[src/rtl/i3c_pkg.sv]
// rtl/i3c_pkg.sv - RX descriptor layout shared between the descriptor generator and the TTI queue side
package i3c_pkg;

    localparam int DESC_W       = 32;
    localparam int DESC_OVF_BIT = 31;
    localparam int DESC_LEN_LSB = 0;
    localparam int DESC_LEN_W   = 16;

    typedef struct packed {
        logic                                 ovf;
        logic [DESC_OVF_BIT-DESC_LEN_W-1:0]   reserved;
        logic [DESC_LEN_W-1:0]                len;
    } rx_desc_t;

    // Length is zero-extended by the caller; unused upper bits stay reserved-zero.
    function automatic logic [DESC_W-1:0] rx_desc_pack(input logic ovf,
                                                       input logic [DESC_OVF_BIT-1:0] len);
        logic [DESC_W-1:0] d;
        d                   = '0;
        d[DESC_OVF_BIT-1:0] = len;
        d[DESC_OVF_BIT]     = ovf;
        return d;
    endfunction

endpackage

[src/rtl/rx_desc_gen_if.sv]
// rtl/rx_desc_gen_if.sv - received byte stream, packer byte stream, flush and descriptor signals
interface rx_desc_gen_if;

    logic                        in_valid_i;
    logic                        in_ready_o;
    logic [7:0]                  in_data_i;
    logic                        in_last_i;

    logic                        byte_valid_o;
    logic                        byte_ready_i;
    logic [7:0]                  byte_data_o;
    logic                        flush_o;

    logic                        desc_valid_o;
    logic                        desc_ready_i;
    logic [i3c_pkg::DESC_W-1:0]  desc_data_o;

    modport master (
        input  in_valid_i, in_data_i, in_last_i, byte_ready_i, desc_ready_i,
        output in_ready_o, byte_valid_o, byte_data_o, flush_o, desc_valid_o, desc_data_o
    );

    modport slave (
        output in_valid_i, in_data_i, in_last_i, byte_ready_i, desc_ready_i,
        input  in_ready_o, byte_valid_o, byte_data_o, flush_o, desc_valid_o, desc_data_o
    );

endinterface

[src/rtl/rx_desc_gen.sv]
// rtl/rx_desc_gen.sv - passes RX bytes to the packer, flushes partial words, emits length descriptors
// Optional: RX_DESC_OVF_EN saturates the length and reports overflow in bit 31.
module rx_desc_gen
    import i3c_pkg::*;
#(
    parameter int Width    = 32,
    parameter int LenWidth = 16
) (
    input  logic           clk_i,
    input  logic           rst_i,
    rx_desc_gen_if.master  bus
);

    localparam int BytesPerWord = Width / 8;

    typedef enum logic [1:0] {
        IDLE,
        XFER,
        FLUSH,
        DESC
    } state_t;

    state_t                r_state;
    state_t                w_state_next;
    logic [LenWidth-1:0]   r_len;
    logic [LenWidth-1:0]   w_len_inc;
    logic                  w_ovf;
    logic                  w_pass;
    logic                  w_accept;
    logic                  w_partial;
    logic                  w_desc_done;

    assign w_pass      = (r_state == IDLE) || (r_state == XFER);
    assign w_accept    = w_pass & bus.in_valid_i & bus.byte_ready_i;
    assign w_desc_done = (r_state == DESC) & bus.desc_ready_i;
    // A flush is only needed when the last word is partly filled; a full word is already out.
    assign w_partial   = (w_len_inc % LenWidth'(BytesPerWord)) != '0;

    assign bus.byte_valid_o = w_pass & bus.in_valid_i;
    assign bus.byte_data_o  = bus.in_data_i;
    assign bus.in_ready_o   = w_pass & bus.byte_ready_i;
    assign bus.flush_o      = (r_state == FLUSH);
    assign bus.desc_valid_o = (r_state == DESC);
    assign bus.desc_data_o  = (r_state == DESC) ? rx_desc_pack(w_ovf, DESC_OVF_BIT'(r_len)) : '0;

`ifdef RX_DESC_OVF_EN
    logic r_ovf;
    logic w_sat;

    assign w_sat     = &r_len;
    assign w_len_inc = w_sat ? r_len : r_len + LenWidth'(1);
    assign w_ovf     = r_ovf;

    always_ff @(posedge clk_i) begin
        if (rst_i) begin
            r_ovf <= 1'b0;
        end else if (w_accept && w_sat) begin
            r_ovf <= 1'b1;
        end else if (w_desc_done) begin
            r_ovf <= 1'b0;
        end
    end
`else
    assign w_len_inc = r_len + LenWidth'(1);
    assign w_ovf     = 1'b0;
`endif

    always_ff @(posedge clk_i) begin
        if (rst_i) begin
            r_len <= '0;
        end else if (w_accept) begin
            r_len <= w_len_inc;
        end else if (w_desc_done) begin
            r_len <= '0;
        end
    end

    always_ff @(posedge clk_i) begin
        if (rst_i) begin
            r_state <= IDLE;
        end else begin
            r_state <= w_state_next;
        end
    end

    always_comb begin
        w_state_next = r_state;
        case (r_state)
            IDLE, XFER: begin
                if (w_accept) begin
                    if (bus.in_last_i) begin
                        w_state_next = w_partial ? FLUSH : DESC;
                    end else begin
                        w_state_next = XFER;
                    end
                end
            end
            FLUSH:   w_state_next = DESC;
            DESC:    if (bus.desc_ready_i) w_state_next = IDLE;
            default: w_state_next = IDLE;
        endcase
    end

endmodule

[src/flat_wrapper.sv]
// flat-port wrapper written by rule: the top's interface ports become plain ports
module rx_desc_gen_flat import i3c_pkg::*;
#(
    parameter int Width    = 32,
    parameter int LenWidth = 16
)
  (clk_i, rst_i, bus_in_valid_i, bus_in_data_i, bus_in_last_i, bus_byte_ready_i, bus_desc_ready_i, bus_in_ready_o, bus_byte_valid_o, bus_byte_data_o, bus_flush_o, bus_desc_valid_o, bus_desc_data_o);
  rx_desc_gen_if bus_i ();
  input  logic clk_i;
  input  logic rst_i;
  input wire logic [$bits(bus_i.in_valid_i)-1:0] bus_in_valid_i;
  input wire logic [$bits(bus_i.in_data_i)-1:0] bus_in_data_i;
  input wire logic [$bits(bus_i.in_last_i)-1:0] bus_in_last_i;
  input wire logic [$bits(bus_i.byte_ready_i)-1:0] bus_byte_ready_i;
  input wire logic [$bits(bus_i.desc_ready_i)-1:0] bus_desc_ready_i;
  output wire logic [$bits(bus_i.in_ready_o)-1:0] bus_in_ready_o;
  output wire logic [$bits(bus_i.byte_valid_o)-1:0] bus_byte_valid_o;
  output wire logic [$bits(bus_i.byte_data_o)-1:0] bus_byte_data_o;
  output wire logic [$bits(bus_i.flush_o)-1:0] bus_flush_o;
  output wire logic [$bits(bus_i.desc_valid_o)-1:0] bus_desc_valid_o;
  output wire logic [$bits(bus_i.desc_data_o)-1:0] bus_desc_data_o;
  assign bus_i.in_valid_i = bus_in_valid_i;
  assign bus_i.in_data_i = bus_in_data_i;
  assign bus_i.in_last_i = bus_in_last_i;
  assign bus_i.byte_ready_i = bus_byte_ready_i;
  assign bus_i.desc_ready_i = bus_desc_ready_i;
  assign bus_in_ready_o = bus_i.in_ready_o;
  assign bus_byte_valid_o = bus_i.byte_valid_o;
  assign bus_byte_data_o = bus_i.byte_data_o;
  assign bus_flush_o = bus_i.flush_o;
  assign bus_desc_valid_o = bus_i.desc_valid_o;
  assign bus_desc_data_o = bus_i.desc_data_o;
  rx_desc_gen #(.Width(Width), .LenWidth(LenWidth)) u_core (.clk_i(clk_i), .rst_i(rst_i), .bus(bus_i));
endmodule
[config.mk]
export PLATFORM = asap7
export DESIGN_NAME = rx_desc_gen_flat
export DESIGN_NICKNAME = d
export VERILOG_FILES = /design/src/rtl/i3c_pkg.sv /design/src/rtl/rx_desc_gen_if.sv /design/src/rtl/rx_desc_gen.sv /design/src/flat_wrapper.sv
export SDC_FILE = /design/constraint.sdc
export NUM_CORES = 1
export LEC_CHECK = 0
export BUFFER_PORTS_ARGS = -buffer_cell BUFx4_ASAP7_75t_R
export CORE_ASPECT_RATIO = 1.4
export CORE_MARGIN = 0.75
export CORE_UTILIZATION = 49
export CORNER = BC
export DETAILED_ROUTE_END_ITERATION = 8
export GPL_TIMING_DRIVEN = 0
export PLACE_DENSITY = 0.81
export SYNTH_ARGS = -nofsm -noshare
export SYNTH_HDL_FRONTEND = slang
export SYNTH_SLANG_ARGS = --single-unit
[constraint.sdc]
# times in ps, capacitances in fF
create_clock -name clk_i -period 220 [get_ports clk_i]
set_clock_uncertainty 20 [all_clocks]
set_input_delay 11 -clock clk_i [delete_from_list [all_inputs] [get_ports clk_i]]
set_output_delay 11 -clock clk_i [all_outputs]
set_load 0.5 [all_outputs]
==> Word-level counts from Yosys, hierarchy flattened <==
Index checks and enable logic that the tools add are counted.
{ "op_classes": {"addsub": 1, "n_bitwise": 4, "n_eq_ne": 5, "mux": 8, "n_reduce_logical": 6} }
{ "ops": {"columns": ["op", "count"], "rows": [
  ["two-way mux 16 bit", 3],
  ["adder 16 x 1 -> 16 bit (second input constant)", 1],
  ["nonzero test 16 bit", 1],
  ["two-way mux 2 bit", 3],
  ["case mux 2 bit (3 select lines)", 1],
  ["bitwise AND 1 bit", 4],
  ["equality test 2 bit (second input constant)", 2],
  ["equality test 2 x 1 -> 1 bit (second input constant)", 1],
  ["logical NOT 2 bit", 1],
  ["inequality test 2 x 1 -> 1 bit (second input constant)", 1],
  ["inequality test 2 bit (second input constant)", 1],
  ["AND reduction 2 bit", 1],
  ["nonzero test 2 bit", 1],
  ["OR reduction 2 bit", 1],
  ["logical OR 1 bit", 1],
  ["two-way mux 1 bit", 1]
]} }
{ "totals": {"input_bits": 14, "ff_bits": 18} }

==> Longest topological paths before layout <==
Gate-level depths: netlist of run 1.
{ "logic_depth": {"word_depth": 6, "ltp_mapped": 7, "ltp_nobuf": 5} }

==> Least setup slack after synthesis of run 1 <==
No wires, ideal clock.
{ "synth_timing": {"path_kind": "reg2reg", "start": "register u_core.r_state[1]", "end": "register u_core.r_len[2]", "t_arrival_ps": 173.7, "setup_time_ps": 10.1, "setup_slack_ps": 16.2, "stages_incl_launch_ff": 8, "required_ps": 189.9, "cell_sequence": "DFFHQNx1 > OR2x2 > BUFx3 > INVx2 > AND2x2 > BUFx3 > NOR2x1 > OA211x2"} }
{ "synth_via": {"elab_chain_cells": 5, "elab_cells_between_ends": 9} }
{ "synth_lines": {"columns": ["element", "line", "rtl"], "rows": [
  ["start: declaration", "rx_desc_gen.sv:23", "state_t r_state;"],
  ["start signal: assignment", "rx_desc_gen.sv:82", "r_state <= w_state_next;"],
  ["equality test 2 x 1 -> 1 bit or logical NOT 2 bit (tied branches)", "rx_desc_gen.sv:33", "assign w_pass = (r_state == IDLE) || (r_state == XFER);"],
  ["logical OR 1 bit", "rx_desc_gen.sv:33", null],
  ["bitwise AND 1 bit (2 in a row)", "rx_desc_gen.sv:34", "assign w_accept = w_pass & bus.in_valid_i & bus.byte_ready_i;"],
  ["two-way mux 16 bit or nonzero test 2 bit (tied branches)", null, null],
  ["end signal: assignment", "rx_desc_gen.sv:72", "r_len <= w_len_inc;"],
  ["end: declaration", "rx_desc_gen.sv:25", "logic [LenWidth-1:0] r_len;"]
]} }
Parallel ways exist; a longest one is shown, timed or not.
A chain may end at the register's enable or synchronous reset.

==> Worst setup path after layout of run 1 <==
{ "layout_timing": {"start": "register u_core.r_len[1]", "end": "register u_core.r_len[12]"} }
{ "layout_via": {"elab_chain_cells": 2} }
{ "layout_lines": {"columns": ["element", "line", "rtl"], "rows": [
  ["adder 16 x 1 -> 16 bit", "rx_desc_gen.sv:64", "assign w_len_inc = r_len + LenWidth'(1);"],
  ["two-way mux 16 bit", "rx_desc_gen.sv:71", "end else if (w_accept) begin"]
]} }
No other way between the ends.

==> results of run 1 <==
stage by stage:
step	total power (W)	instance area, µm²	std cells	util (%)
after floorplan	0.0001596	18.68	176	-
after global placement	0.0001728	23.46	260	65.83
after detailed placement	0.0001732	23.46	260	65.83
after CTS	0.0002432	24.35	271	68.33
after global routing	0.0002494	24.38	271	68.41
final	0.0002446	24.38	271	68.41
final timing paths:
path | slack, ps | to | cells after the start
min reg2reg | 26 | u_core.r_len[15] | 2
max | 6 | u_core.r_len[12] | 5
min | 3 | u_core.r_state[1] | 4
max reg2reg | 6 | u_core.r_len[12] | 5
power by group:
part           internal, W  leakage [nW]  switching (W)
Sequential        0.000125          3.05     0.00000144
Clock            0.0000295         0.217      0.0000423
Combinational    0.0000275          12.3      0.0000186
logic make-up after synthesis:
group / after synthesis / synth area share [%]
buffers and inverters: 46 / 17.80
other: 1 / 0.2427
AOI/OAI and AO/OA: 25 / 15.94
DFF: 18 / 29.13
and+or+nand+nor: 71 / 36.89
placed cells by master (no fill, tap or decap):
| cell type | synthesis | layout |
|---|---|---|
| OA21x2_ASAP7_75t_R | 3 | 3 |
| DFFHQNx2_ASAP7_75t_R | 0 | 2 |
| NAND2x1_ASAP7_75t_R | 3 | 3 |
| INVx3_ASAP7_75t_R | 0 | 1 |
| OR4x1_ASAP7_75t_R | 11 | 11 |
| OR4x2_ASAP7_75t_R | 1 | 1 |
| OA211x2_ASAP7_75t_R | 4 | 4 |
| BUFx6f_ASAP7_75t_R | 2 | 2 |
| NOR2x1_ASAP7_75t_R | 17 | 17 |
| NOR3x1_ASAP7_75t_R | 1 | 1 |
| AND3x1_ASAP7_75t_R | 3 | 3 |
| BUFx4_ASAP7_75t_R | 0 | 32 |
| OR3x4_ASAP7_75t_R | 1 | 1 |
| BUFx4f_ASAP7_75t_R | 1 | 2 |
| AND2x2_ASAP7_75t_R | 14 | 14 |
| TIELOx1_ASAP7_75t_R | 1 | 16 |
| DFFHQNx1_ASAP7_75t_R | 18 | 16 |
| OR3x1_ASAP7_75t_R | 15 | 15 |
| OR5x1_ASAP7_75t_R | 1 | 1 |
| AND4x1_ASAP7_75t_R | 1 | 1 |
| OR2x2_ASAP7_75t_R | 1 | 1 |
| NAND3x1_ASAP7_75t_R | 1 | 1 |
| OR3x2_ASAP7_75t_R | 1 | 1 |
| BUFx2_ASAP7_75t_R | 28 | 36 |
| INVx1_ASAP7_75t_R | 12 | 12 |
| BUFx3_ASAP7_75t_R | 2 | 4 |
| AOI21x1_ASAP7_75t_R | 5 | 5 |
| AO21x1_ASAP7_75t_R | 5 | 5 |
| AOI211x1_ASAP7_75t_R | 2 | 2 |
| AOI22x1_ASAP7_75t_R | 1 | 1 |
| OAI21x1_ASAP7_75t_R | 5 | 5 |
final cells by class:
type                       instances  area, µm²
buffer                            32      2.552
clock buffer                       4     0.3353
fill                             219      11.26
inverter                          13     0.5978
multi-input combinational         96      9.521
sequential                        18      5.278
tap                               52      1.516
tie                               16     0.6998
timing repair buffer              40      3.878
state kept, by name, indices dropped and copies added, names as in the netlist:
register        cells
u_core.r_len       16
u_core.r_state      2
worst reg2reg max path, stage by stage (launching register included):
cell and delay, ps:
DFFHQNx2_ASAP7_75t_R 55, OR3x2_ASAP7_75t_R 38, OR4x1_ASAP7_75t_R 32, BUFx6f_ASAP7_75t_R 18
OR4x1_ASAP7_75t_R 31, AOI22x1_ASAP7_75t_R 12
what timing repair did:
item	4_1_cts	5_1_grt
setup buffers	2	0
setup endpoints to repair	10	2
gates resized for setup	1	2
hold buffers	6	0
endpoints found under the hold margin	16	0
routing by layer:
layer / up-vias / GRT usage (%)
M2: 800 / 15.27
M1: 618 / -
M3: 98 / 19.40
M7: - / 0
M4: 43 / 2.644
M5: 0 / 3.812
M6: 0 / 0
==> impl_results.html, run 1 <==
<table>
<tr><th>Metric</th><th>Value</th></tr>
<tr><th colspan="2">Clocking</th></tr>
<tr><td>Clock net sink count</td><td>18</td></tr>
<tr><td>Maximum clock insertion buffer count</td><td>2</td></tr>
<tr><td>TritonCTS Buffers</td><td>3</td></tr>
<tr><td>H-tree depth</td><td>1</td></tr>
<tr><td>Clock network latency to the later pin of the worst-skew pair</td><td>34 ps</td></tr>
<tr><td>Clock-pin transition on the worst setup and hold timing paths</td><td>25 ps</td></tr>
<tr><td>CTS tree</td><td>built</td></tr>
<tr><td>Clock root buffer</td><td>BUFx2_ASAP7_75t_R</td></tr>
<tr><th colspan="2">Pwr</th></tr>
<tr><td>Total power divided by cell area</td><td>10030 nW/µm²</td></tr>
<tr><td>Total leakage power</td><td>15.60 nW</td></tr>
<tr><td>Worst voltage drop across the vdd grid</td><td>4.131 mV</td></tr>
<tr><th colspan="2">Setup path</th></tr>
<tr><td>Category of the worst setup path capture point</td><td>flip-flop</td></tr>
<tr><td>Element type at the critical path start</td><td>flip-flop</td></tr>
<tr><td>CP required</td><td>roughly 220 ps</td></tr>
<tr><td>Delay of the slowest critical-path stage</td><td>roughly 55 ps</td></tr>
<tr><td>FF-to-FF Start</td><td>u_core.r_len[1]</td></tr>
<tr><td>Critical Path Start</td><td>u_core.r_len[1]</td></tr>
<tr><td>Count of buffer and inverter cells on the critical path</td><td>1</td></tr>
<tr><td>Top cell family by delay on the critical path</td><td>simple AND/OR/NAND/NOR gates</td></tr>
<tr><td>Maximum fanout along the worst path</td><td>10</td></tr>
<tr><td>Cell occurring most often along the worst timing path</td><td>OR4x1_ASAP7_75t_R</td></tr>
<tr><td>Cell Chain, Critical Path</td><td>OR3x2 -&gt; OR4x1 -&gt; BUFx6f -&gt; OR4x1 -&gt; AOI22x1</td></tr>
<tr><td>Slowest-stage cell, CP</td><td>DFFHQNx2_ASAP7_75t_R</td></tr>
<tr><td>Kind of critical path</td><td>flip-flop to flip-flop</td></tr>
<tr><td>Arrival @ worst endpoint</td><td>219 ps</td></tr>
<tr><th colspan="2">Routing</th></tr>
<tr><td>Post-detailed-route wirelength per cell</td><td>1.417 µm</td></tr>
<tr><td>Post-route DRC violation count</td><td>0</td></tr>
<tr><td>DR top layer</td><td>M5</td></tr>
<tr><td>M2 wire length</td><td>113 µm</td></tr>
<tr><td>Via density per instance</td><td>5.753</td></tr>
<tr><td>First-pass iteration count of the detailed router</td><td>2</td></tr>
<tr><td>Routed length on M3</td><td>209 µm</td></tr>
<tr><td>Drt total wl</td><td>approximately 380 µm</td></tr>
<tr><td>Number of violations reported at the end of detailed-routing iteration 0</td><td>a little under 50</td></tr>
<tr><td>Routed via count</td><td>approximately 1600</td></tr>
<tr><td>Antenna-violating nets left</td><td>0</td></tr>
<tr><td>Wire length on M4</td><td>35 µm</td></tr>
<tr><th colspan="2">Job</th></tr>
<tr><td>Max-Cap Viols</td><td>0</td></tr>
<tr><th colspan="2">Outcome</th></tr>
<tr><td>Status</td><td>completed</td></tr>
<tr><th colspan="2">Cells and area</th></tr>
<tr><td>Number of nets in the final layout</td><td>about 230</td></tr>
<tr><td>Antenna diode count</td><td>0</td></tr>
<tr><td>Synth-to-Final Area Change</td><td>35.27%</td></tr>
<tr><td>Proportion of layout cells with a drive suffix above 1</td><td>47.49%</td></tr>
<tr><th colspan="2">STA</th></tr>
<tr><td>Unrepaired setup endpoints after global routing</td><td>no</td></tr>
<tr><td>Least-Margin Pin Slew</td><td>around 42 ps</td></tr>
<tr><td>Max_slew headroom</td><td>86.91%</td></tr>
<tr><td>Post-layout minimum cycle time</td><td>214.2 ps</td></tr>
<tr><td>Final hold violation count</td><td>0</td></tr>
<tr><td>Final cycle utilization of the critical path</td><td>97.38%</td></tr>
<tr><td>Post-route worst setup slack</td><td>5.774 ps</td></tr>
<tr><td>Post-route setup TNS</td><td>0 ps</td></tr>
<tr><td>Final setup violation count</td><td>0</td></tr>
<tr><td>Hold slack</td><td>around 2.7 ps</td></tr>
<tr><td>Final Slew Violations</td><td>0</td></tr>
<tr><td>FMAX</td><td>4.668 GHz</td></tr>
<tr><th colspan="2">Floorplan</th></tr>
<tr><td>Initial Utilization</td><td>roughly half</td></tr>
<tr><td>CORE AREA</td><td>between 30 and 40 µm²</td></tr>
<tr><td>Floorplan row count</td><td>26</td></tr>
<tr><td>Top-level port count</td><td>58</td></tr>
<tr><td>Die boundary height</td><td>8.675 µm</td></tr>
<tr><td>Total die area</td><td>57.47 µm²</td></tr>
<tr><td>Die Wd</td><td>between 6 and 7 µm</td></tr>
<tr><th colspan="2">Place</th></tr>
<tr><td>Pre-CTS WS</td><td>around 3.5 ps</td></tr>
<tr><td>Number of buffers added on ports</td><td>32</td></tr>
<tr><td>Sum of net half-perimeters after detailed placement</td><td>299.3 µm</td></tr>
<tr><td>Weighted congestion at the end of routability-driven global placement</td><td>0.4799</td></tr>
<tr><th colspan="2">Logic synthesis</th></tr>
<tr><td>Synthesized flop and latch total</td><td>18</td></tr>
<tr><td>Library cell occupying the most area in the post-synthesis netlist</td><td>DFFHQNx1_ASAP7_75t_R</td></tr>
<tr><td>Most instantiated library cell after synthesis</td><td>BUFx2_ASAP7_75t_R</td></tr>
<tr><td>Netlist area before placement</td><td>roughly 18 µm²</td></tr>
<tr><td>Share of synthesized area occupied by flip-flops and latches</td><td>29.13%</td></tr>
<tr><td>Async set-reset flop share out of synthesis</td><td>0%</td></tr>
<tr><td>Library cells used by synthesis</td><td>29</td></tr>
<tr><td>Top-area cell type share of the netlist area</td><td>between 20 and 30%</td></tr>
<tr><td>Syn Area/Cell</td><td>0.1119 µm²</td></tr>
<tr><td>Count of yosys warnings during synthesis</td><td>1</td></tr>
<tr><td>Post-Syn Instances</td><td>161</td></tr>
<tr><td>Commonest cells post-synth</td><td>BUFx2_ASAP7_75t_R (28), DFFHQNx1_ASAP7_75t_R (18), NOR2x1_ASAP7_75t_R (17)</td></tr>
<tr><td>Top flip-flop cell by instance count after synthesis</td><td>DFFHQNx1_ASAP7_75t_R</td></tr>
<tr><td>Most area-consuming cells after synthesis</td><td>DFFHQNx1_ASAP7_75t_R (29%), BUFx2_ASAP7_75t_R (11%), NOR2x1_ASAP7_75t_R (8.3%)</td></tr>
<tr><th colspan="2">GRT</th></tr>
<tr><td>Global-route wire length before repair</td><td>around 640 µm</td></tr>
<tr><td>Via count of the first global-routing pass</td><td>1526</td></tr>
<tr><td>Overall track demand over capacity in global routing</td><td>8.573%</td></tr>
<tr><td>GR Overflow Total</td><td>0</td></tr>
<tr><td>Largest net degree at the start of global routing</td><td>15</td></tr>
<tr><th colspan="2">Worst hold path</th></tr>
<tr><td>Worst Min Path Start</td><td>bus_in_last_i</td></tr>
<tr><td>Classification of the worst-slack hold path</td><td>input port to flip-flop</td></tr>
</table>
Note: power is estimated with default switching activity, not from simulation.
==> run 2, diff against run 1 <==
- CORE_ASPECT_RATIO: 1.4 -> not set
- SKIP_LAST_GASP: not set -> 1
==> impl_results.html, run 2 (synthesis results as in run 1) <==
<table>
<tr><th>Metric</th><th>Value</th></tr>
<tr><th colspan="2">Cells and area</th></tr>
<tr><td>Cell area after layout</td><td>between 20 and 25 µm²</td></tr>
<tr><td>Proportion of layout cells with a drive suffix above 1</td><td>between 40% and 50%</td></tr>
<tr><td>Most common cell after layout, fill and taps aside</td><td>BUFx2_ASAP7_75t_R</td></tr>
<tr><td>Synth-to-Final Area Change</td><td>33.25%</td></tr>
<tr><td>Fin util</td><td>between 60% and 70%</td></tr>
<tr><td>Flip-flop count of the largest register after layout</td><td>16</td></tr>
<tr><td>Most used cells in the layout excluding fill and tap cells</td><td>BUFx2_ASAP7_75t_R (36), BUFx4_ASAP7_75t_R (32), NOR2x1_ASAP7_75t_R (17), DFFHQNx1_ASAP7_75t_R (17), TIELOx1_ASAP7_75t_R (16)</td></tr>
<tr><td>Most flops, register</td><td>u_core.r_len</td></tr>
<tr><td>Number of nets in the final layout</td><td>234</td></tr>
<tr><td>Largest regs</td><td>u_core.r_len (16), u_core.r_state (2)</td></tr>
<tr><td>Antenna diode count</td><td>0</td></tr>
<tr><th colspan="2">Routing</th></tr>
<tr><td>Routed via count</td><td>1531</td></tr>
<tr><td>Drt total wl</td><td>366 µm</td></tr>
<tr><td>Antenna-violating nets left</td><td>0</td></tr>
<tr><td>Routed length on M3</td><td>177 µm</td></tr>
<tr><td>Post-route DRC violation count</td><td>0</td></tr>
<tr><td>First-pass iteration count of the detailed router</td><td>2</td></tr>
<tr><td>Wire length on M4</td><td>37 µm</td></tr>
<tr><td>Via density per instance</td><td>5.844</td></tr>
<tr><td>Number of violations reported at the end of detailed-routing iteration 0</td><td>36</td></tr>
<tr><td>Post-detailed-route wirelength per cell</td><td>1.397 µm</td></tr>
<tr><td>M2 wire length</td><td>125 µm</td></tr>
<tr><th colspan="2">Setup path</th></tr>
<tr><td>Arrival @ worst endpoint</td><td>217 ps</td></tr>
<tr><td>Delay of the slowest critical-path stage</td><td>about 53 ps</td></tr>
<tr><td>Top cell family by delay on the critical path</td><td>simple AND/OR/NAND/NOR gates</td></tr>
<tr><td>Cell occurring most often along the worst timing path</td><td>OR4x1_ASAP7_75t_R</td></tr>
<tr><td>Count of buffer and inverter cells on the critical path</td><td>1</td></tr>
<tr><td>Category of the worst setup path capture point</td><td>flip-flop</td></tr>
<tr><td>Maximum fanout along the worst path</td><td>10</td></tr>
<tr><td>Cell Chain, Critical Path</td><td>OR3x2 -&gt; OR4x1 -&gt; BUFx6f -&gt; OR4x1 -&gt; AOI22x1</td></tr>
<tr><td>Element type at the critical path start</td><td>flip-flop</td></tr>
<tr><td>Slowest-stage cell, CP</td><td>DFFHQNx1_ASAP7_75t_R</td></tr>
<tr><td>CP required</td><td>224 ps</td></tr>
<tr><td>Kind of critical path</td><td>flip-flop to flip-flop</td></tr>
<tr><th colspan="2">Place</th></tr>
<tr><td>Weighted congestion at the end of routability-driven global placement</td><td>0.4961</td></tr>
<tr><td>Number of buffers added on ports</td><td>32</td></tr>
<tr><td>Placed cell area</td><td>23.23 µm²</td></tr>
<tr><td>Sum of net half-perimeters after detailed placement</td><td>288.3 µm</td></tr>
<tr><th colspan="2">Clocking</th></tr>
<tr><td>Clock network latency to the later pin of the worst-skew pair</td><td>33 ps</td></tr>
<tr><td>H-tree depth</td><td>1</td></tr>
<tr><td>CTS tree</td><td>built</td></tr>
<tr><td>Clock net sink count</td><td>18</td></tr>
<tr><td>Clock root buffer</td><td>BUFx2_ASAP7_75t_R</td></tr>
<tr><td>TritonCTS Buffers</td><td>3</td></tr>
<tr><td>Maximum clock insertion buffer count</td><td>2</td></tr>
<tr><td>Clock-pin transition on the worst setup and hold timing paths</td><td>23 ps</td></tr>
<tr><th colspan="2">Floorplan</th></tr>
<tr><td>Die Wd</td><td>approximately 7.6 µm</td></tr>
<tr><td>Top-level port count</td><td>between 50 and 60</td></tr>
<tr><td>Total die area</td><td>57.21 µm²</td></tr>
<tr><td>Initial Utilization</td><td>50.16%</td></tr>
<tr><td>CORE AREA</td><td>35.93 µm²</td></tr>
<tr><td>Die boundary height</td><td>7.564 µm</td></tr>
<tr><td>Floorplan row count</td><td>22</td></tr>
<tr><th colspan="2">Pwr</th></tr>
<tr><td>Total leakage power</td><td>15.47 nW</td></tr>
<tr><td>Worst voltage drop across the vdd grid</td><td>about 3 mV</td></tr>
<tr><td>Total power divided by cell area</td><td>9566 nW/µm²</td></tr>
<tr><th colspan="2">Job</th></tr>
<tr><td>Max-Cap Viols</td><td>0</td></tr>
<tr><th colspan="2">Outcome</th></tr>
<tr><td>Status</td><td>completed</td></tr>
<tr><th colspan="2">STA</th></tr>
<tr><td>Post-route setup TNS</td><td>0 ps</td></tr>
<tr><td>Final setup violation count</td><td>0</td></tr>
<tr><td>Final Slew Violations</td><td>0</td></tr>
<tr><td>Least-Margin Pin Slew</td><td>about 40 ps</td></tr>
<tr><td>Unrepaired setup endpoints after global routing</td><td>no</td></tr>
<tr><td>Max_slew headroom</td><td>87.36%</td></tr>
<tr><td>Final hold violation count</td><td>0</td></tr>
<tr><td>Hold slack</td><td>between 3 and 4 ps</td></tr>
<tr><td>Post-layout minimum cycle time</td><td>212.3 ps</td></tr>
<tr><td>Final cycle utilization of the critical path</td><td>96.48%</td></tr>
<tr><td>FMAX</td><td>4.711 GHz</td></tr>
<tr><th colspan="2">Worst hold path</th></tr>
<tr><td>Classification of the worst-slack hold path</td><td>input port to flip-flop</td></tr>
<tr><th colspan="2">GRT</th></tr>
<tr><td>Global-route wire length before repair</td><td>629 µm</td></tr>
<tr><td>Via count of the first global-routing pass</td><td>1517</td></tr>
<tr><td>GR Overflow Total</td><td>0</td></tr>
<tr><td>Largest net degree at the start of global routing</td><td>15</td></tr>
<tr><td>Overall track demand over capacity in global routing</td><td>8.343%</td></tr>
</table>
-- run 2: timing repair --
action,CTS,global route
hold buffers,6,0
endpoints found under the hold margin,16,0
endpoints found under the setup margin,10,1
resized for setup,1,1
setup buffers,2,0
pin swaps,0,0
-- run 2: layer usage --
metal,vias up,share of wire (%),GRT usage (%)
M2,767,34,17.71
M6,0,0,0
M4,39,10,2.824
M5,0,6.6,3.369
M7,-,0,0
M3,108,48,16.69
M1,617,-,-
-- run 2: worst paths after layout --
kind	startpoint	endpoint	slack [ps]	cells past startpoint
setup / recovery	u_core.r_len[1]	u_core.r_len[12]	8	5
hold / removal	bus_in_last_i	u_core.r_state[1]	4	4
setup reg to reg	u_core.r_len[1]	u_core.r_len[12]	8	5
hold reg to reg	u_core.r_len[15]	u_core.r_len[15]	27	2
-- run 2: power breakdown --
| part | internal (W) | total [W] | leakage [nW] | switching (W) |
|---|---|---|---|---|
| Combinational | 0.0000275 | 0.0000463 | 12.3 | 0.0000188 |
| Sequential | 0.000125 | 0.000126 | 3.00 | 0.00000136 |
| Clock | 0.0000187 | 0.0000570 | 0.130 | 0.0000383 |
| Total | 0.000171 | 0.000230 | 15.5 | 0.0000584 |
-- run 2: layout make-up --
| class | count | area, µm² |
|---|---|---|
| tap | 44 | 1.283 |
| multi-input combinational | 96 | 9.521 |
| inverter | 13 | 0.5978 |
| buffer | 32 | 2.552 |
| fill | 208 | 11.91 |
| sequential | 18 | 5.263 |
| timing repair buffer | 40 | 3.878 |
| tie | 16 | 0.6998 |
| clock buffer | 3 | 0.2187 |
-- run 2: metrics by stage --
stage | setup WS, ps | total power (W) | cells
6_report | 7.750 | 0.0002297 | 262
5_1_grt | 0.4498 | 0.0002363 | 262
4_1_cts | 4.466 | 0.0002290 | 262
3_5_place_dp | 3.285 | 0.0001733 | 252
3_3_place_gp | 3.863 | 0.0001730 | 252
2_1_floorplan | 16.24 | 0.0001596 | 176
-- run 2: worst reg2reg max path, stage delays in order, from the launching register on --
cell,delay [ps]
DFFHQNx1_ASAP7_75t_R,53
OR3x2_ASAP7_75t_R,39
OR4x1_ASAP7_75t_R,32
BUFx6f_ASAP7_75t_R,18
OR4x1_ASAP7_75t_R,30
AOI22x1_ASAP7_75t_R,12
==> run 3, diff against run 2 <==
- GPL_TIMING_DRIVEN: 0 -> not set
==> impl_results.html, run 3 (synthesis results as in run 1) <==
<table>
<tr><th>Metric</th><th>Value</th></tr>
<tr><th colspan="2">Clocking</th></tr>
<tr><td>TritonCTS Buffers</td><td>3</td></tr>
<tr><td>Clock net sink count</td><td>18</td></tr>
<tr><td>Clock network latency to the later pin of the worst-skew pair</td><td>roughly 33 ps</td></tr>
<tr><td>Buffers inserted during post-CTS setup optimization</td><td>0</td></tr>
<tr><td>Clock-pin transition on the worst setup and hold timing paths</td><td>approximately 23 ps</td></tr>
<tr><td>H-tree depth</td><td>1</td></tr>
<tr><td>Maximum clock insertion buffer count</td><td>2</td></tr>
<tr><td>CTS tree</td><td>built</td></tr>
<tr><td>Clock root buffer</td><td>BUFx2_ASAP7_75t_R</td></tr>
<tr><th colspan="2">Pwr</th></tr>
<tr><td>Gate power share</td><td>a little over an eighth</td></tr>
<tr><td>Worst voltage drop across the vdd grid</td><td>2.759 mV</td></tr>
<tr><td>Total leakage power</td><td>13.33 nW</td></tr>
<tr><td>Cell internal pwr</td><td>around 0.00017 W</td></tr>
<tr><td>Switching power summed over all nets</td><td>roughly 0.000056 W</td></tr>
<tr><td>Seq pwr share</td><td>56.1%</td></tr>
<tr><td>Total power divided by cell area</td><td>10510 nW/µm²</td></tr>
<tr><td>Switching Share</td><td>about a quarter</td></tr>
<tr><td>Proportion of power drawn by the clock network</td><td>30.4%</td></tr>
<tr><th colspan="2">Worst hold path</th></tr>
<tr><td>Hold path cells</td><td>4</td></tr>
<tr><td>Classification of the worst-slack hold path</td><td>input port to flip-flop</td></tr>
<tr><td>Worst Min Path Start</td><td>bus_in_last_i</td></tr>
<tr><td>Endpoint with the worst hold slack</td><td>u_core.r_state[1]</td></tr>
<tr><th colspan="2">STA</th></tr>
<tr><td>Post-route setup TNS</td><td>0 ps</td></tr>
<tr><td>Max_slew headroom</td><td>slightly above 80%</td></tr>
<tr><td>Final hold violation count</td><td>0</td></tr>
<tr><td>Least-Margin Pin Slew</td><td>around 60 ps</td></tr>
<tr><td>Unrepaired setup endpoints after global routing</td><td>no</td></tr>
<tr><td>Hold slack</td><td>between 1.5 and 2 ps</td></tr>
<tr><td>FMAX</td><td>4.710 GHz</td></tr>
<tr><td>Post-layout minimum cycle time</td><td>212.3 ps</td></tr>
<tr><td>Final Slew Violations</td><td>0</td></tr>
<tr><td>Final setup violation count</td><td>0</td></tr>
<tr><td>Final cycle utilization of the critical path</td><td>between 90% and 100%</td></tr>
<tr><th colspan="2">Routing</th></tr>
<tr><td>Drt total wl</td><td>338 µm</td></tr>
<tr><td>Number of violations reported at the end of detailed-routing iteration 0</td><td>6</td></tr>
<tr><td>Wire length on M4</td><td>33 µm</td></tr>
<tr><td>First-pass iteration count of the detailed router</td><td>2</td></tr>
<tr><td>M2 wire length</td><td>118 µm</td></tr>
<tr><td>Antenna-violating nets left</td><td>0</td></tr>
<tr><td>Via density per instance</td><td>6.061</td></tr>
<tr><td>Post-route DRC violation count</td><td>0</td></tr>
<tr><td>Post-detailed-route wirelength per cell</td><td>around 1.5 µm</td></tr>
<tr><td>Routed length on M3</td><td>168 µm</td></tr>
<tr><td>Routed via count</td><td>1400</td></tr>
<tr><th colspan="2">Setup path</th></tr>
<tr><td>FF-to-FF Start</td><td>u_core.r_len[2]</td></tr>
<tr><td>Slowest-stage cell, CP</td><td>OR4x1_ASAP7_75t_R</td></tr>
<tr><td>Delay of the slowest critical-path stage</td><td>just over 50 ps</td></tr>
<tr><td>Setup slack of the most critical reg-to-reg path</td><td>8 ps</td></tr>
<tr><td>FF-to-FF End</td><td>u_core.r_len[8]</td></tr>
<tr><td>Category of the worst setup path capture point</td><td>flip-flop</td></tr>
<tr><td>Critical Path Start</td><td>u_core.r_len[2]</td></tr>
<tr><td>Element type at the critical path start</td><td>flip-flop</td></tr>
<tr><td>CP required</td><td>about 230 ps</td></tr>
<tr><td>Cell Chain, Critical Path</td><td>OR3x2 -&gt; OR4x1 -&gt; OA211x2 -&gt; OA21x2</td></tr>
<tr><td>Cell count of the worst reg-to-reg path</td><td>4</td></tr>
<tr><td>Arrival @ worst endpoint</td><td>226 ps</td></tr>
<tr><td>Maximum fanout along the worst path</td><td>10</td></tr>
<tr><td>Kind of critical path</td><td>flip-flop to flip-flop</td></tr>
<tr><th colspan="2">Floorplan</th></tr>
<tr><td>Total die area</td><td>57.21 µm²</td></tr>
<tr><td>CORE AREA</td><td>35.93 µm²</td></tr>
<tr><td>Die boundary height</td><td>between 7 and 8 µm</td></tr>
<tr><td>Top-level port count</td><td>58</td></tr>
<tr><td>Initial Utilization</td><td>50.16%</td></tr>
<tr><td>Floorplan row count</td><td>22</td></tr>
<tr><td>Die Wd</td><td>7.564 µm</td></tr>
<tr><th colspan="2">Cells and area</th></tr>
<tr><td>Filler cells</td><td>213</td></tr>
<tr><td>Most used cells in the layout excluding fill and tap cells</td><td>BUFx4_ASAP7_75t_R (25), DFFHQNx1_ASAP7_75t_R (18), NOR2x1_ASAP7_75t_R (17)</td></tr>
<tr><td>Antenna diode count</td><td>0</td></tr>
<tr><td>Fin util</td><td>a little under 60%</td></tr>
<tr><td>Most common cell after layout, fill and taps aside</td><td>BUFx4_ASAP7_75t_R</td></tr>
<tr><td>Sequential cell area in the final layout</td><td>5.249 µm²</td></tr>
<tr><td>Largest regs</td><td>u_core.r_len (16), u_core.r_state (2)</td></tr>
<tr><td>Total area of multi-input combinational cells</td><td>9.521 µm²</td></tr>
<tr><td>Flip-flop count of the largest register after layout</td><td>16</td></tr>
<tr><td>Most flops, register</td><td>u_core.r_len</td></tr>
<tr><td>Synth-to-Final Area Change</td><td>19.01%</td></tr>
<tr><td>Number of nets in the final layout</td><td>202</td></tr>
<tr><td>Cell area after layout</td><td>21.45 µm²</td></tr>
<tr><td>Proportion of layout cells with a drive suffix above 1</td><td>37.43%</td></tr>
<tr><th colspan="2">Outcome</th></tr>
<tr><td>Status</td><td>completed</td></tr>
<tr><th colspan="2">GRT</th></tr>
<tr><td>Via count of the first global-routing pass</td><td>1417</td></tr>
<tr><td>GR Overflow Total</td><td>0</td></tr>
<tr><td>Global-route wire length before repair</td><td>576 µm</td></tr>
<tr><td>Largest net degree at the start of global routing</td><td>15</td></tr>
<tr><td>Overall track demand over capacity in global routing</td><td>7.577%</td></tr>
<tr><th colspan="2">Place</th></tr>
<tr><td>Weighted congestion at the end of routability-driven global placement</td><td>0.4855</td></tr>
<tr><td>Number of buffers added on ports</td><td>25</td></tr>
<tr><td>Placed cell area</td><td>20.67 µm²</td></tr>
<tr><td>Sum of net half-perimeters after detailed placement</td><td>264.2 µm</td></tr>
<tr><th colspan="2">Job</th></tr>
<tr><td>Max-Cap Viols</td><td>0</td></tr>
</table>
==> run 3: cell types whose count changed in the layout (fill, tap and decap cells not counted), sizes merged <==
| cell | delta |
|---|---|
| BUF | -31 |
==> run 3: layer usage <==
metal	GRT usage [%]	up-vias	share of wire, %
M2	15.53	719	35
M7	0	-	0
M6	0.3571	0	0
M4	2.607	36	9.8
M3	15.73	85	50
M1	-	554	-
M5	2.680	6	5.0
==> run 3: final cells by class <==
class                           instances  share of cell area (%)
Timing Repair Buffer                   40                   17.61
Sequential cell                        18                   24.47
Multi-Input combinational cell         96                   44.39
Tap cell                               44                   5.982
Inverter                               13                   2.719
Clock buffer                            4                   1.564
Tie cell                               16                   3.263
==> run 3: worst max path at each step <==
stage	end
2_1_floorplan	u_core.r_len[2]
3_3_place_gp	u_core.r_len[8]
3_5_place_dp	u_core.r_len[8]
4_1_cts	u_core.r_len[8]
5_1_grt	u_core.r_len[8]
6_report	u_core.r_len[8]
==> run 3: power by group through the flow <==
stage / Sequential, W / Clock (W) / Combinational (W)
3_3_place_gp: 0.000131 / 0 / 0.0000277
6_report: 0.000126 / 0.0000685 / 0.0000306
3_5_place_dp: 0.000132 / 0 / 0.0000279
5_1_grt: 0.000127 / 0.0000737 / 0.0000322
4_1_cts: 0.000126 / 0.0000701 / 0.0000305
2_1_floorplan: 0.000132 / 0 / 0.0000276
==> run 3: timing repair <==
item,in CTS,in global routing
hold buffers,6,0
hold endpoints to repair,16,0
gates resized for setup,0,0
==> run 3: stage by stage <==
step	std cells	total power, W	setup slack, ps
2_1_floorplan	176	0.0001596	16.24
3_3_place_gp	221	0.0001592	9.509
3_5_place_dp	221	0.0001595	6.992
4_1_cts	231	0.0002270	9.002
5_1_grt	231	0.0002325	3.147
6_report	231	0.0002255	7.670
==> run 3: critical path: cells and delay by family (launching register included) <==
family	cells	cell delay, ps
flip-flops	1	47
AND/OR/NAND/NOR	2	87
AO/OA/AOI/OAI	2	57
